**config.mk**
```make
export PLATFORM = asap7
export DESIGN_NAME = hazard_ctrl
export DESIGN_NICKNAME = d
export VERILOG_FILES = /design/src/rtl/hazard_pkg.sv /design/src/rtl/hazard_ctrl_fwd_sel.sv /design/src/rtl/hazard_ctrl.sv
export SDC_FILE = /design/constraint.sdc
export NUM_CORES = 1
export LEC_CHECK = 0
export BUFFER_PORTS_ARGS = -buffer_cell BUFx4_ASAP7_75t_R
export CAP_MARGIN = 10
export CORE_UTILIZATION = 50
export CORNER = BC
export DETAILED_ROUTE_END_ITERATION = 10
export PLACE_DENSITY = 0.85
export SLEW_MARGIN = 10
export SYNTH_ARGS = -nofsm -noshare
export SYNTH_HDL_FRONTEND = slang
export SYNTH_SLANG_ARGS = --single-unit
```
**constraint.sdc**
```tcl
# times in ps, capacitances in fF
create_clock -name clk -period 610 [get_ports clk]
set_input_delay 91.5 -clock clk [delete_from_list [all_inputs] [get_ports clk]]
set_output_delay 91.5 -clock clk [all_outputs]
set_load 2 [all_outputs]
```
**src/rtl/hazard_pkg.sv**
```systemverilog
// Shared types for the pipeline hazard controller: forwarding selects and
// multi-cycle EX occupancy states.
package hazard_pkg;

  localparam int unsigned REG_W = 5;
  localparam int unsigned MC_CNT_W = 4;

  typedef enum logic [1:0] {
    FWD_RF  = 2'b00,
    FWD_WB  = 2'b01,
    FWD_MEM = 2'b10
  } fwd_sel_t;

  typedef enum logic [1:0] {
    IDLE = 2'b00,
    BUSY = 2'b01,
    DONE = 2'b10
  } mc_state_t;

endpackage

```
**src/rtl/hazard_ctrl_fwd_sel.sv**
```systemverilog
// EX-stage operand forwarding select for one source register; MEM result
// takes priority over WB result, x0 is never forwarded.
module fwd_sel
  import hazard_pkg::*;
(
  input  logic [REG_W-1:0] i_rs_e,
  input  logic [REG_W-1:0] i_rd_m,
  input  logic [REG_W-1:0] i_rd_w,
  input  logic             i_reg_write_m,
  input  logic             i_reg_write_w,
  output fwd_sel_t         o_sel
);

  logic w_hit_m;
  logic w_hit_w;

  assign w_hit_m = i_reg_write_m && (i_rd_m != REG_W'(0)) && (i_rd_m == i_rs_e);
  assign w_hit_w = i_reg_write_w && (i_rd_w != REG_W'(0)) && (i_rd_w == i_rs_e);

  always_comb begin
    o_sel = FWD_RF;
    if (w_hit_m) begin
      o_sel = FWD_MEM;
    end else if (w_hit_w) begin
      o_sel = FWD_WB;
    end
  end

endmodule

```
**src/rtl/hazard_ctrl.sv**
```systemverilog
// Hazard and sequencing controller: forwarding, load-use stalls, branch
// flushes, multi-cycle EX occupancy and saturating stall/flush counters.
module hazard_ctrl
  import hazard_pkg::*;
#(
  parameter int unsigned MC_LATENCY = 4,
  parameter int unsigned CNT_W      = 32
) (
  input  logic             clk,
  input  logic             reset,
  input  logic [REG_W-1:0] Rs1D,
  input  logic [REG_W-1:0] Rs2D,
  input  logic [REG_W-1:0] Rs1E,
  input  logic [REG_W-1:0] Rs2E,
  input  logic [REG_W-1:0] RdE,
  input  logic [REG_W-1:0] RdM,
  input  logic [REG_W-1:0] RdW,
  input  logic             RegWriteM,
  input  logic             RegWriteW,
  input  logic             ResultSrcE0,
  input  logic             PCSrcE,
  input  logic             MultiCycleE,
  output logic [1:0]       forwardA,
  output logic [1:0]       forwardB,
  output logic             StallF,
  output logic             StallD,
  output logic             StallE,
  output logic             FlushD,
  output logic             FlushE,
  output logic             FlushM,
  output logic [CNT_W-1:0] StallCount,
  output logic [CNT_W-1:0] FlushCount
);

  fwd_sel_t              w_fwd_a;
  fwd_sel_t              w_fwd_b;
  mc_state_t             r_state;
  mc_state_t             w_state_nxt;
  logic [MC_CNT_W-1:0]   r_cnt;
  logic [MC_CNT_W-1:0]   w_cnt_nxt;
  logic                  w_mc_stall;
  logic                  w_lw_stall;
  logic [CNT_W-1:0]      r_stall_cnt;
  logic [CNT_W-1:0]      r_flush_cnt;

  fwd_sel u_fwd_a (
    .i_rs_e        (Rs1E),
    .i_rd_m        (RdM),
    .i_rd_w        (RdW),
    .i_reg_write_m (RegWriteM),
    .i_reg_write_w (RegWriteW),
    .o_sel         (w_fwd_a)
  );

  fwd_sel u_fwd_b (
    .i_rs_e        (Rs2E),
    .i_rd_m        (RdM),
    .i_rd_w        (RdW),
    .i_reg_write_m (RegWriteM),
    .i_reg_write_w (RegWriteW),
    .o_sel         (w_fwd_b)
  );

  assign forwardA = reset ? FWD_RF : w_fwd_a;
  assign forwardB = reset ? FWD_RF : w_fwd_b;

  assign w_lw_stall = (r_state == IDLE) && ResultSrcE0 && (RdE != REG_W'(0)) &&
                      ((RdE == Rs1D) || (RdE == Rs2D));

  always_ff @(posedge clk or posedge reset) begin
    if (reset) begin
      r_state <= IDLE;
      r_cnt   <= '0;
    end else begin
      r_state <= w_state_nxt;
      r_cnt   <= w_cnt_nxt;
    end
  end

  // Next state plus stall/flush enables; multi-cycle hold dominates, flush beats load-use.
  always_comb begin
    w_state_nxt = r_state;
    w_cnt_nxt   = r_cnt;
    w_mc_stall  = 1'b0;
    StallF      = 1'b0;
    StallD      = 1'b0;
    StallE      = 1'b0;
    FlushD      = 1'b0;
    FlushE      = 1'b0;
    FlushM      = 1'b0;

    case (r_state)
      IDLE: begin
        if (MultiCycleE) begin
          w_mc_stall  = 1'b1;
          w_cnt_nxt   = MC_CNT_W'(MC_LATENCY - 2);
          w_state_nxt = (MC_LATENCY >= 3) ? BUSY : DONE;
        end
      end
      BUSY: begin
        w_mc_stall = 1'b1;
        if (r_cnt == MC_CNT_W'(1)) begin
          w_state_nxt = DONE;
        end else begin
          w_cnt_nxt = r_cnt - MC_CNT_W'(1);
        end
      end
      DONE:    w_state_nxt = IDLE;
      default: w_state_nxt = IDLE;
    endcase

    if (!reset) begin
      if (w_mc_stall) begin
        StallF = 1'b1;
        StallD = 1'b1;
        StallE = 1'b1;
        FlushM = 1'b1;
      end else begin
        StallF = w_lw_stall && !PCSrcE;
        StallD = w_lw_stall && !PCSrcE;
        FlushD = PCSrcE;
        FlushE = w_lw_stall || PCSrcE;
      end
    end
  end

  always_ff @(posedge clk or posedge reset) begin
    if (reset) begin
      r_stall_cnt <= '0;
      r_flush_cnt <= '0;
    end else begin
      if (StallF && (r_stall_cnt != '1)) begin
        r_stall_cnt <= r_stall_cnt + CNT_W'(1);
      end
      if (FlushE && (r_flush_cnt != '1)) begin
        r_flush_cnt <= r_flush_cnt + CNT_W'(1);
      end
    end
  end

  assign StallCount = r_stall_cnt;
  assign FlushCount = r_flush_cnt;

endmodule

```
* Yosys cells after proc, flatten, opt, wreduce, memory -nomap -nowiden *
Index checks and enable logic that the tools add are counted.

storage, ports and cells
  register bits after elaboration = 70
  input port bits = 42
  logic and storage cells = 64

operators by class
  add/subtract/negate cells = 3
  equal/unequal tests = 13
  muxes and demuxes = 22
  reduce and logical (&&, ||, !) cells = 22

operators with widths
  operator                                                                count
  32-bit by 1-bit adder with 32-bit output (second input constant)        2
  32-bit inequality test (second input constant)                          2
  5-bit equality test                                                     6
  5-bit nonzero test                                                      3
  1-bit logical AND                                                       12
  2-bit two-way mux                                                       6
  1-bit two-way mux                                                       11
  4-bit two-way mux                                                       2
  4-bit one-hot mux with 2 select lines                                   1
  2-bit inequality test (second input constant)                           3
  4-bit by 1-bit equality test with 1-bit output (second input constant)  1
  2-bit one-hot mux with 2 select lines                                   1
  4-bit by 1-bit subtractor with 4-bit output (second input constant)     1
  3-bit AND reduction                                                     1
  2-bit by 1-bit equality test with 1-bit output (second input constant)  1
  2-bit zero test                                                         1
  1-bit logical OR                                                        2
  1-bit one-hot mux with 2 select lines                                   1
  2-bit AND reduction                                                     1
  2-bit nonzero test                                                      1
  1-bit zero test                                                         1

* Longest topological paths before layout *
Gate-level depths: netlist of the first run.

  depth after elaboration = 8
  gate-level depth with buffers = 8

* Hierarchy *
A second synthesis of the first run with hierarchy kept.

second synthesis, totals
  cell total of the unflattened synthesis = 421
  area total of the unflattened synthesis = 62.781 um^2

modules (own cells, without submodules)
  module       instances  cells an instance  area an instance (um^2)
  hazard_ctrl  1          377                57.154
  fwd_sel      2          22                 2.814

* Worst setup path after synthesis of the first run *
No wires, ideal clock.

  path kind = input to output
  from = input reset
  to = output forwardA[0]
  arrival = 334.9 ps
  slack = 183.6 ps
  stages = 4
  cell sequence = INVx1 AND3x1 AND4x1 AND4x1

between the ends
  longest elaborated chain between the ends = 1

RTL lines
  item               line               RTL
  start, declared    hazard_ctrl.sv:10  input logic reset,
  2-bit two-way mux  hazard_ctrl.sv:64  assign forwardA = reset ? FWD_RF : w_fwd_a;
  end, declared      hazard_ctrl.sv:23  output logic [1:0] forwardA,

Every way passes these cells.

* Worst setup path after layout of the first run *
  from = input RdE[0]
  to = output FlushE

between the ends
  longest elaborated chain between the ends = 6
  elaborated cells on any way between the ends = 9
  classes of those cells = 2 x eq/ne; 2 x mux; 5 x reduce/logical

RTL lines
  item                                                       line                                  RTL
  start, declared                                            hazard_ctrl.sv:15                     input logic [REG_W-1:0] RdE,
  5-bit equality test or 5-bit nonzero test (tied branches)  hazard_ctrl.sv:68, hazard_ctrl.sv:67
  1-bit logical OR or 1-bit logical AND (tied branches)      hazard_ctrl.sv:68, hazard_ctrl.sv:67
  1-bit logical AND (*)                                      hazard_ctrl.sv:67                     assign w_lw_stall = (r_state == IDLE) && ResultSrcE0 && (RdE != REG_W'(0)) &&
  1-bit logical OR (*)                                       hazard_ctrl.sv:122                    FlushE = w_lw_stall || PCSrcE;
  1-bit two-way mux (*)                                      hazard_ctrl.sv:113                    if (w_mc_stall) begin
  1-bit two-way mux (*)                                      hazard_ctrl.sv:112                    if (!reset) begin
  end, declared                                              hazard_ctrl.sv:29                     output logic FlushE,

Mark *: on every way between the ends. The rest lies on a longest branch, timed or not.

==> metrics.yaml, run 1 <==
clocking:
  htreeDepth: 3
  cts_tree: "done"
  path_clk_slew_ps: 16
  insertion_delay_ps: 47
  cts_setup_buffers: 0
  cts.sinks: 70
  root_buffer: "BUFx4"
  cts_inserted_buffers: 9
  cts_hold_buffers: 0
  cts_buffer_depth: 2
  cts_resized: 0
min_path:
  hold_path.class: "register to register"
  hold_start: "FlushCount[31]$_DFFE_PP0P_"
job:
  max_cap_viol_count: 0
finish:
  final_cell_count_no_fill: 671
  layout-drive-gt1-share_pct: 41.79
  final_net_count: 628
  fin_area_sq_um: 78.41
  antenna_cells: 0
  mostFrequentLayoutCell: "BUFx4"
  final_cell_mix: "124 x BUFx4, 72 x INVx1, 70 x DFFASRHQNx1, 70 x TIEHIx1, 52 x XNOR2x2"
  n_fill_cell: 574
  area_growth_syn_to_layout_pct: 29.53
synth:
  syn_area_sq_um: 60.54
  avgSynthCellArea_sq_um: 0.1506
  async_flop_share_pct: 100.0
  yosysSeqAreaShare_pct: 43.83
  ys_ff_latch: 70
  netlist_instances: 402
  yosysWarnings: 1
  ys.flop_type: "DFFASRHQNx1"
  synth_cell_type_count: 32
placed_design:
  dp_cells: 655
  routabilityCongestion: 0.5355
  dpl-instance-area_sq_um: 76.69
  io_buffer_count: 115
  dpl.hpwl_microns: 936.1
worst_setup_path:
  required_ps: 519
  crit-reg2reg-launch: "StallCount[1]$_DFFE_PP0P_"
  path_class: "input port to output pin"
  cp.arrival_ps: 315
  cp_max_fo: 33
  crit_chain: "BUFx4 > XOR2x2 > OR5x1 > AO21x1 > AO21x1 > INVx1 > BUFx4"
  cp-startpoint: "RdE[0]"
  cpMaxStageDelayCell: "AO21x1"
  critPathCaptureType: "output pin"
  slowest_delay_ps: 72
  cp-start-kind: "input port"
floorplan:
  start_util_pct: 51.13
  coreArea_sq_um: 118.4
  die_h_microns: 13.00
  die_area_sq_um: 169.1
  io_pins: 116
  row_count: 40
  die-width_microns: 13.00
run_status:
  status: "complete, no violations"
timing:
  grt_setup_unrepaired: "no"
  setup_viol: 0
  fin_tns_setup_ps: 0
  post-route-min-period_ps: 406.7
  finalClockSkew_ps: 3.623
  clock.fmax_mhz: 2459
  worst_pin_slew_ps: 184.0
  hold_viol_final: 0
  slew_headroom_pct: 42.48
  slew_violations: 0
  period_share_pct: 66.68
drt:
  via_per_inst: 6.428
  ant_nets: 0
  routedWlPerCell_microns: 1.756
  route.detailed.drc: 0
  firstDrtPassIters: 4
  postRouteWirelength_mm: 1.178
  routed-via-count: 4313
  drtIter0Drc: 83
grt:
  grt_pass1_vias: 4218
  gr-total-overflow: 0
  grt_usage_pct: 8.836
  grt_pass1_wl_mm: 1.956
  grt_max_degree: 39
power_and_ir_drop:
  power_density_mw_per_mm2: 6353
  ir_worst_vdd_mv: 2.819
  power.leakage_uw: 0.04491
## synthesized netlist by cell type, drive strengths merged, types with 3 or more instances
library cell | count | share of area (%)
AND2 | 12 | 1.7
AND3 | 5 | 0.72
AND4 | 3 | 0.51
AO21 | 6 | 0.87
BUF | 12 | 1.7
DFFASRHQN | 70 | 44
INV | 73 | 5.3
NAND2 | 5 | 0.72
NOR2 | 6 | 0.87
OA21 | 5 | 0.84
OAI21 | 11 | 2.1
OR2 | 12 | 1.8
OR3 | 38 | 5.7
OR4 | 33 | 5.7
OR5 | 21 | 4.0
XNOR2 | 61 | 16
XOR2 | 20 | 5.3
## metrics by stage
step / util, % / hold slack (ps) / worst slack, ps / total power, uW
after floorplan: - / 38.17 / 183.6 / 322.6
after global placement: 64.78 / 39.39 / 212.5 / 375.9
after detailed placement: 64.78 / 39.77 / 209.8 / 379.1
after CTS: 66.23 / 40.20 / 209.6 / 500.0
after global routing: 66.23 / 41.71 / 194.1 / 515.3
final: 66.23 / 40.57 / 203.3 / 498.1
## worst max-delay path: cells and delay by family
| kind | cells | cell delay [ps] |
|---|---|---|
| compound gates | 2 | 90 |
| buf+inv | 3 | 68 |
| simple gates | 1 | 36 |
| xor+xnor | 1 | 19 |
## final timing paths
path | slack, ps | cells after the start | endpoint
max | 203 | 7 | FlushE
min | 41 | 1 | FlushCount[31]$_DFFE_PP0P_
max reg2reg | 259 | 6 | StallCount[7]$_DFFE_PP0P_
min reg2reg | 41 | 1 | FlushCount[31]$_DFFE_PP0P_
max in group asynchronous | 436 | 3 | r_state[0]$_DFFE_PP0P_
min in group asynchronous | 72 | 2 | FlushCount[27]$_DFFE_PP0P_
## cells by family after synthesis
logic type | share of synthesized area [%]
other | 0.07225
buffers and inverters | 6.985
AND/OR/NAND/NOR | 22.21
AO/OA/AOI/OAI | 5.226
flip-flops | 43.83
XOR/XNOR | 21.68
## flip-flops by register name, summed over array words and instances (netlist names)
signal / count
FlushCount: 32
StallCount: 32
r_cnt: 4
r_state: 2
## power by group
| part | leakage (uW) | switching (uW) | internal (uW) | total [uW] |
|---|---|---|---|---|
| logic | 0.0358 | 79.5 | 104 | 184 |
| registers | 0.00778 | 29.2 | 162 | 192 |
| clock network | 0.00133 | 61.0 | 61.7 | 123 |
## routing by layer
layer  track usage, %  up-vias  wire length (microns)
M6                  0        0                      0
M4              3.685       74                    131
M1                  -     1621                      -
M2              18.86     2335                    399
M5              3.139        0                     58
M7                  0        -                      0
M3              17.81      283                    588
## area by class of cell
cell class,instances,area (sq um),area share (%)
Inverter,73,3.208,4.091
Tie cell,70,3.062,3.905
Tap cell,80,2.333,2.975
Multi-Input combinational cell,246,29.73,37.91
Clock inverter,2,0.1750,0.2231
Sequential cell,70,26.54,33.84
Timing Repair Buffer,116,11.82,15.08
Clock buffer,14,1.545,1.971
No activity file was read; power rests on OpenSTA's default activity.
==> inputs of run 2 (changes only) <==
--- a/config.mk
+++ b/config.mk
@@ -10,7 +10,7 @@
 export CORE_UTILIZATION = 50
 export CORNER = BC
 export DETAILED_ROUTE_END_ITERATION = 10
-export PLACE_DENSITY = 0.85
+export PLACE_DENSITY = 0.88
 export SLEW_MARGIN = 10
 export SYNTH_ARGS = -nofsm -noshare
 export SYNTH_HDL_FRONTEND = slang
==> constraint.sdc (replaced) <==
# times in ps, capacitances in fF
create_clock -name clk -period 330 [get_ports clk]
set_input_delay 49.5 -clock clk [delete_from_list [all_inputs] [get_ports clk]]
set_output_delay 49.5 -clock clk [all_outputs]
set_load 2 [all_outputs]
==> run 2 against run 1 <==
Compared with the run above:
- non-clock buffer count increased by 3
- power increased by 88%
- sequential share of layout area decreased by 0.20 points
- core utilization grew 0.39 points
- critical path depth down 1
- via count is 1.4% lower
- sequential power is 85% higher
- largest power group unchanged
==> metrics.yaml, run 2 (synthesized netlist as in run 1, its figures left out) <==
timing:
  clock.fmax_mhz: 3423
  worst_pin_slew_ps: 107.8
  slew_headroom_pct: 66.33
  finalClockSkew_ps: 3.219
  slew_violations: 0
  finalHoldWorstSlack_ps: 33.34
  period_share_pct: 88.52
  fin_tns_setup_ps: 0
  setup_viol: 0
  grt_setup_unrepaired: "no"
  hold_viol_final: 0
  post-route-min-period_ps: 292.1
grt:
  grt_pass1_vias: 4087
  grt_max_degree: 39
  grt_pass1_wl_mm: 1.900
  grt_usage_pct: 8.567
  gr-total-overflow: 0
clocking:
  root_buffer: "BUFx4"
  cts_inserted_buffers: 9
  cts.sinks: 70
  insertion_delay_ps: 46
  cts_buffer_depth: 2
  cts_tree: "done"
  htreeDepth: 3
  cts_resized: 0
  path_clk_slew_ps: 16
  cts_hold_buffers: 0
  cts_setup_buffers: 0
floorplan:
  start_util_pct: 51.13
  die_area_sq_um: 169.1
  die_h_microns: 13.00
  die-width_microns: 13.00
  row_count: 40
  io_pins: 116
  coreArea_sq_um: 118.4
worst_setup_path:
  cp-start-kind: "register"
  critPathCaptureType: "register"
  cpMaxStageDelayCell: "DFFASRHQNx1"
  path_class: "register to register"
  required_ps: 362
  cp_max_fo: 23
  path_common_cell: "OR4x1"
  crit_chain: "OR4x1 > OR4x1 > OR3x1 > NOR2x1 > OR5x1 > XNOR2x2"
  cp.arrival_ps: 324
  slowest_delay_ps: 52
finish:
  final_util_pct: 66.63
  layout-drive-gt1-share_pct: 42.09
  antenna_cells: 0
  area_growth_syn_to_layout_pct: 30.30
  final_net_count: 631
  mostFrequentLayoutCell: "BUFx4"
  final_cell_mix: "124 x BUFx4, 72 x INVx1, 70 x DFFASRHQNx1, 70 x TIEHIx1, 52 x XNOR2x2"
power_and_ir_drop:
  power_density_mw_per_mm2: 11850
  ir_worst_vdd_mv: 6.344
  power.leakage_uw: 0.04550
drt:
  drtIter0Drc: 127
  routed-via-count: 4254
  postRouteWirelength_mm: 1.151
  drt-m2-wl_microns: 395
  wl_m4_microns: 133
  firstDrtPassIters: 3
  routedWlPerCell_microns: 1.708
  via_per_inst: 6.312
  route.detailed.drc: 0
  ant_nets: 0
  wl_m3_microns: 564
placed_design:
  routabilityCongestion: 0.5485
  io_buffer_count: 115
  dpl.hpwl_microns: 925.2
run_status:
  status: "complete, no violations"
job:
  max_cap_viol_count: 0
min_path:
  hold_path.class: "input port to register"
[run 2: cell types whose count changed in the layout (fill, tap and decap cells not counted), sizes merged]
cell,previous run,this run
BUF,130,133
[run 2: metrics by stage]
stage	worst slack, ps	area [sq um]	cells	power (uW)
6_report	37.88	78.88	674	934.9
5_1_grt	27.72	78.88	674	964.2
4_1_cts	38.39	78.88	674	938.3
3_5_place_dp	48.60	77.07	658	706.5
3_3_place_gp	52.69	77.07	658	698.6
2_1_floorplan	61.55	63.57	471	595.5
[run 2: final timing paths]
path                                             from                          to  slack, ps  cells after the start
setup / recovery            FlushCount[0]$_DFFE_PP0P_  FlushCount[16]$_DFFE_PP0P_         38                      6
hold / removal                            MultiCycleE        r_cnt[3]$_DFFE_PP0P_         33                      3
setup reg to reg            FlushCount[0]$_DFFE_PP0P_  FlushCount[16]$_DFFE_PP0P_         38                      6
hold reg to reg            FlushCount[31]$_DFFE_PP0P_  FlushCount[31]$_DFFE_PP0P_         40                      1
max in group asynchronous                       reset  StallCount[18]$_DFFE_PP0P_        264                      3
min in group asynchronous                       reset  FlushCount[25]$_DFFE_PP0P_         41                      3
[run 2: metal layers]
layer	global-route usage [%]	share of wire [%]	vias up
M7	0	0	-
M3	16.51	49	258
M6	0	0	0
M2	18.85	34	2294
M4	3.877	12	70
M5	3.114	5.0	0
M1	-	-	1632
[run 2: worst max-delay path: cells and delay by family, from the launching register on]
family,cells,cell delay [ps]
xor gates and xnor gates,1,21
DFF,1,52
and+or+nand+nor,5,196
[run 2: final cells by class]
class                           instances  area, sq um
Tie cell                               70        3.062
Clock inverter                          2       0.1604
Inverter                               73        3.208
Sequential cell                        70        26.54
Clock buffer                           14        1.648
Tap cell                               80        2.333
Fill cell                             577        39.51
Timing Repair Buffer                  119        12.20
Multi-Input combinational cell        246        29.73
[run 2: where the power goes]
part / internal (uW) / switching, uW / leakage [uW]
clock: 123 / 111 / 0.00142
sequential: 300 / 54.4 / 0.00778
combinational: 197 / 149 / 0.0363
total: 620 / 315 / 0.0455
==> inputs of run 3 (changes only) <==
--- a/config.mk
+++ b/config.mk
@@ -10,6 +10,7 @@
 export CORE_UTILIZATION = 50
 export CORNER = BC
 export DETAILED_ROUTE_END_ITERATION = 10
+export GPL_TIMING_DRIVEN = 0
 export PLACE_DENSITY = 0.88
 export SLEW_MARGIN = 10
 export SYNTH_ARGS = -nofsm -noshare
==> run 3 against run 2 <==
Compared with the run above:
- clock skew shrank 0.17 ps
- combinational power grew 1%
- clock power grew 13%
- via count grew 3.1%
- wire length grew 5.3%
- power grew 3.7%
- sequential share of layout area shrank 0.34 points
- sequential power is essentially flat
- maximum frequency shrank 6.1%
- cell count grew 1.2%
- flip-flop and latch count is the same
==> metrics.yaml, run 3 (synthesized netlist as in run 1, its figures left out) <==
timing:
  final.setup.worst_slack_ps: 18.97
  slew_violations: 0
  finalClockSkew_ps: 3.047
  post-route-min-period_ps: 311.0
  finalHoldWorstSlack_ps: 32.38
  fin_tns_setup_ps: 0
  hold_viol_final: 0
  period_share_pct: 94.25
  grt_setup_unrepaired: "no"
  clock.fmax_mhz: 3215
  setup_viol: 0
  slew_headroom_pct: 26.98
  worst_pin_slew_ps: 233.7
drt:
  via_per_inst: 6.434
  postRouteWirelength_mm: 1.212
  ant_nets: 0
  drtIter0Drc: 176
  firstDrtPassIters: 4
  routedWlPerCell_microns: 1.777
  routed-via-count: 4388
  route.detailed.drc: 0
clocking:
  htreeDepth: 3
  cts_resized: 0
  cts_inserted_buffers: 9
  path_clk_slew_ps: 17
  cts_tree: "done"
  cts_setup_buffers: 0
  insertion_delay_ps: 47
  cts.sinks: 70
  root_buffer: "BUFx4"
  cts_buffer_depth: 2
  cts_hold_buffers: 0
placed_design:
  dpl-instance-area_sq_um: 77.64
  routabilityCongestion: 0.5421
  pre_cts_ws_ps: 14.10
  io_buffer_count: 115
  dpl.hpwl_microns: 957.6
grt:
  grt_pass1_wl_mm: 2.000
  gr-total-overflow: 0
  m3_usage_pct: 18.21
  grtUsagem2_pct: 19.41
  grt_pass1_vias: 4275
  grt_max_degree: 73
  grtUsagem4_pct: 3.446
  grt_usage_pct: 9.143
  busiest_layer: "M2"
job:
  max_cap_viol_count: 0
floorplan:
  die_area_sq_um: 169.1
  die_h_microns: 13.00
  start_util_pct: 51.13
  coreArea_sq_um: 118.4
  row_count: 40
  die-width_microns: 13.00
  io_pins: 116
power_and_ir_drop:
  power_density_mw_per_mm2: 12160
  power.leakage_uw: 0.04654
  ir_worst_vdd_mv: 4.786
finish:
  layout-drive-gt1-share_pct: 42.86
  fin_area_sq_um: 79.69
  mostFrequentLayoutCell: "BUFx4"
  antenna_cells: 0
  final_net_count: 639
  final_cell_mix: "124 x BUFx4, 72 x INVx1, 70 x DFFASRHQNx1, 70 x TIEHIx1, 52 x XNOR2x2"
  final_util_pct: 67.32
  area_growth_syn_to_layout_pct: 31.65
worst_setup_path:
  cpMaxStageDelayCell: "DFFASRHQNx1"
  critPathCaptureType: "output pin"
  crit_cells: 7
  required_ps: 281
  path_buf_inv: 4
  path_common_cell: "INVx1"
  cp_top_family: "buffers and inverters"
  cp_max_fo: 10
  slowest_delay_ps: 58
  path_class: "register to output pin"
  crit_chain: "INVx1 > OA21x2 > OR2x2 > AO21x1 > BUFx2 > INVx1 > BUFx4"
  cp-start-kind: "register"
  reg2reg_depth: 8
  cp.arrival_ps: 262
min_path:
  hold_path.class: "input port to register"
  whs_path_depth: 3
run_status:
  status: "complete, no violations"
## run 3: changes by cell type in the layout (fill, tap and decap cells not counted), sizes merged
cell,change
BUF,+7
INV,+1
## run 3: power by group
group | switching [uW] | leakage (uW) | total (uW) | internal (uW)
clock network | 120 | 0.00172 | 265 | 145
registers | 53.6 | 0.00778 | 354 | 300
logic | 151 | 0.0370 | 350 | 199
## run 3: final timing paths
kind / startpoint / to / slack (ps)
max: r_state[0]$_DFFE_PP0P_ / FlushE / 19
min: MultiCycleE / r_cnt[3]$_DFFE_PP0P_ / 32
max reg2reg: StallCount[1]$_DFFE_PP0P_ / StallCount[14]$_DFFE_PP0P_ / 40
min reg2reg: FlushCount[31]$_DFFE_PP0P_ / FlushCount[31]$_DFFE_PP0P_ / 41
max in group asynchronous: reset / FlushCount[5]$_DFFE_PP0P_ / 222
min in group asynchronous: reset / r_cnt[2]$_DFFE_PP0P_ / 67
## run 3: area by class of cell
cell class | count | area, sq um
Clock buffer | 13 | 1.793
Inverter | 73 | 3.208
Sequential cell | 70 | 26.54
Clock inverter | 3 | 0.2624
Multi-Input combinational cell | 246 | 29.73
Tie cell | 70 | 3.062
Buffer | 12 | 1.035
Fill cell | 565 | 38.70
Tap cell | 80 | 2.333
Timing Repair Buffer | 115 | 11.74
## run 3: through the flow
step	total power [uW]	instances
after global placement	705.0	666
after global routing	998.8	682
after detailed placement	712.0	666
after floorplan	595.5	471
final	969.2	682
after CTS	972.6	682
## run 3: worst register-to-register path: stages, from the launching register on
cell	delay (ps)
DFFASRHQNx1	55
OR4x2	44
OR3x2	34
OR5x1	37
BUFx6f	17
OAI22x1	17
BUFx2	30
OR5x1	24
XNOR2x2	21
## run 3: metal layers
metal	share of wire (%)	vias up	wire length [microns]
M7	0	-	0
M5	5.4	2	65
M3	50	277	600
M2	34	2389	408
M1	-	1645	-
M4	11	75	137
M6	0	0	0
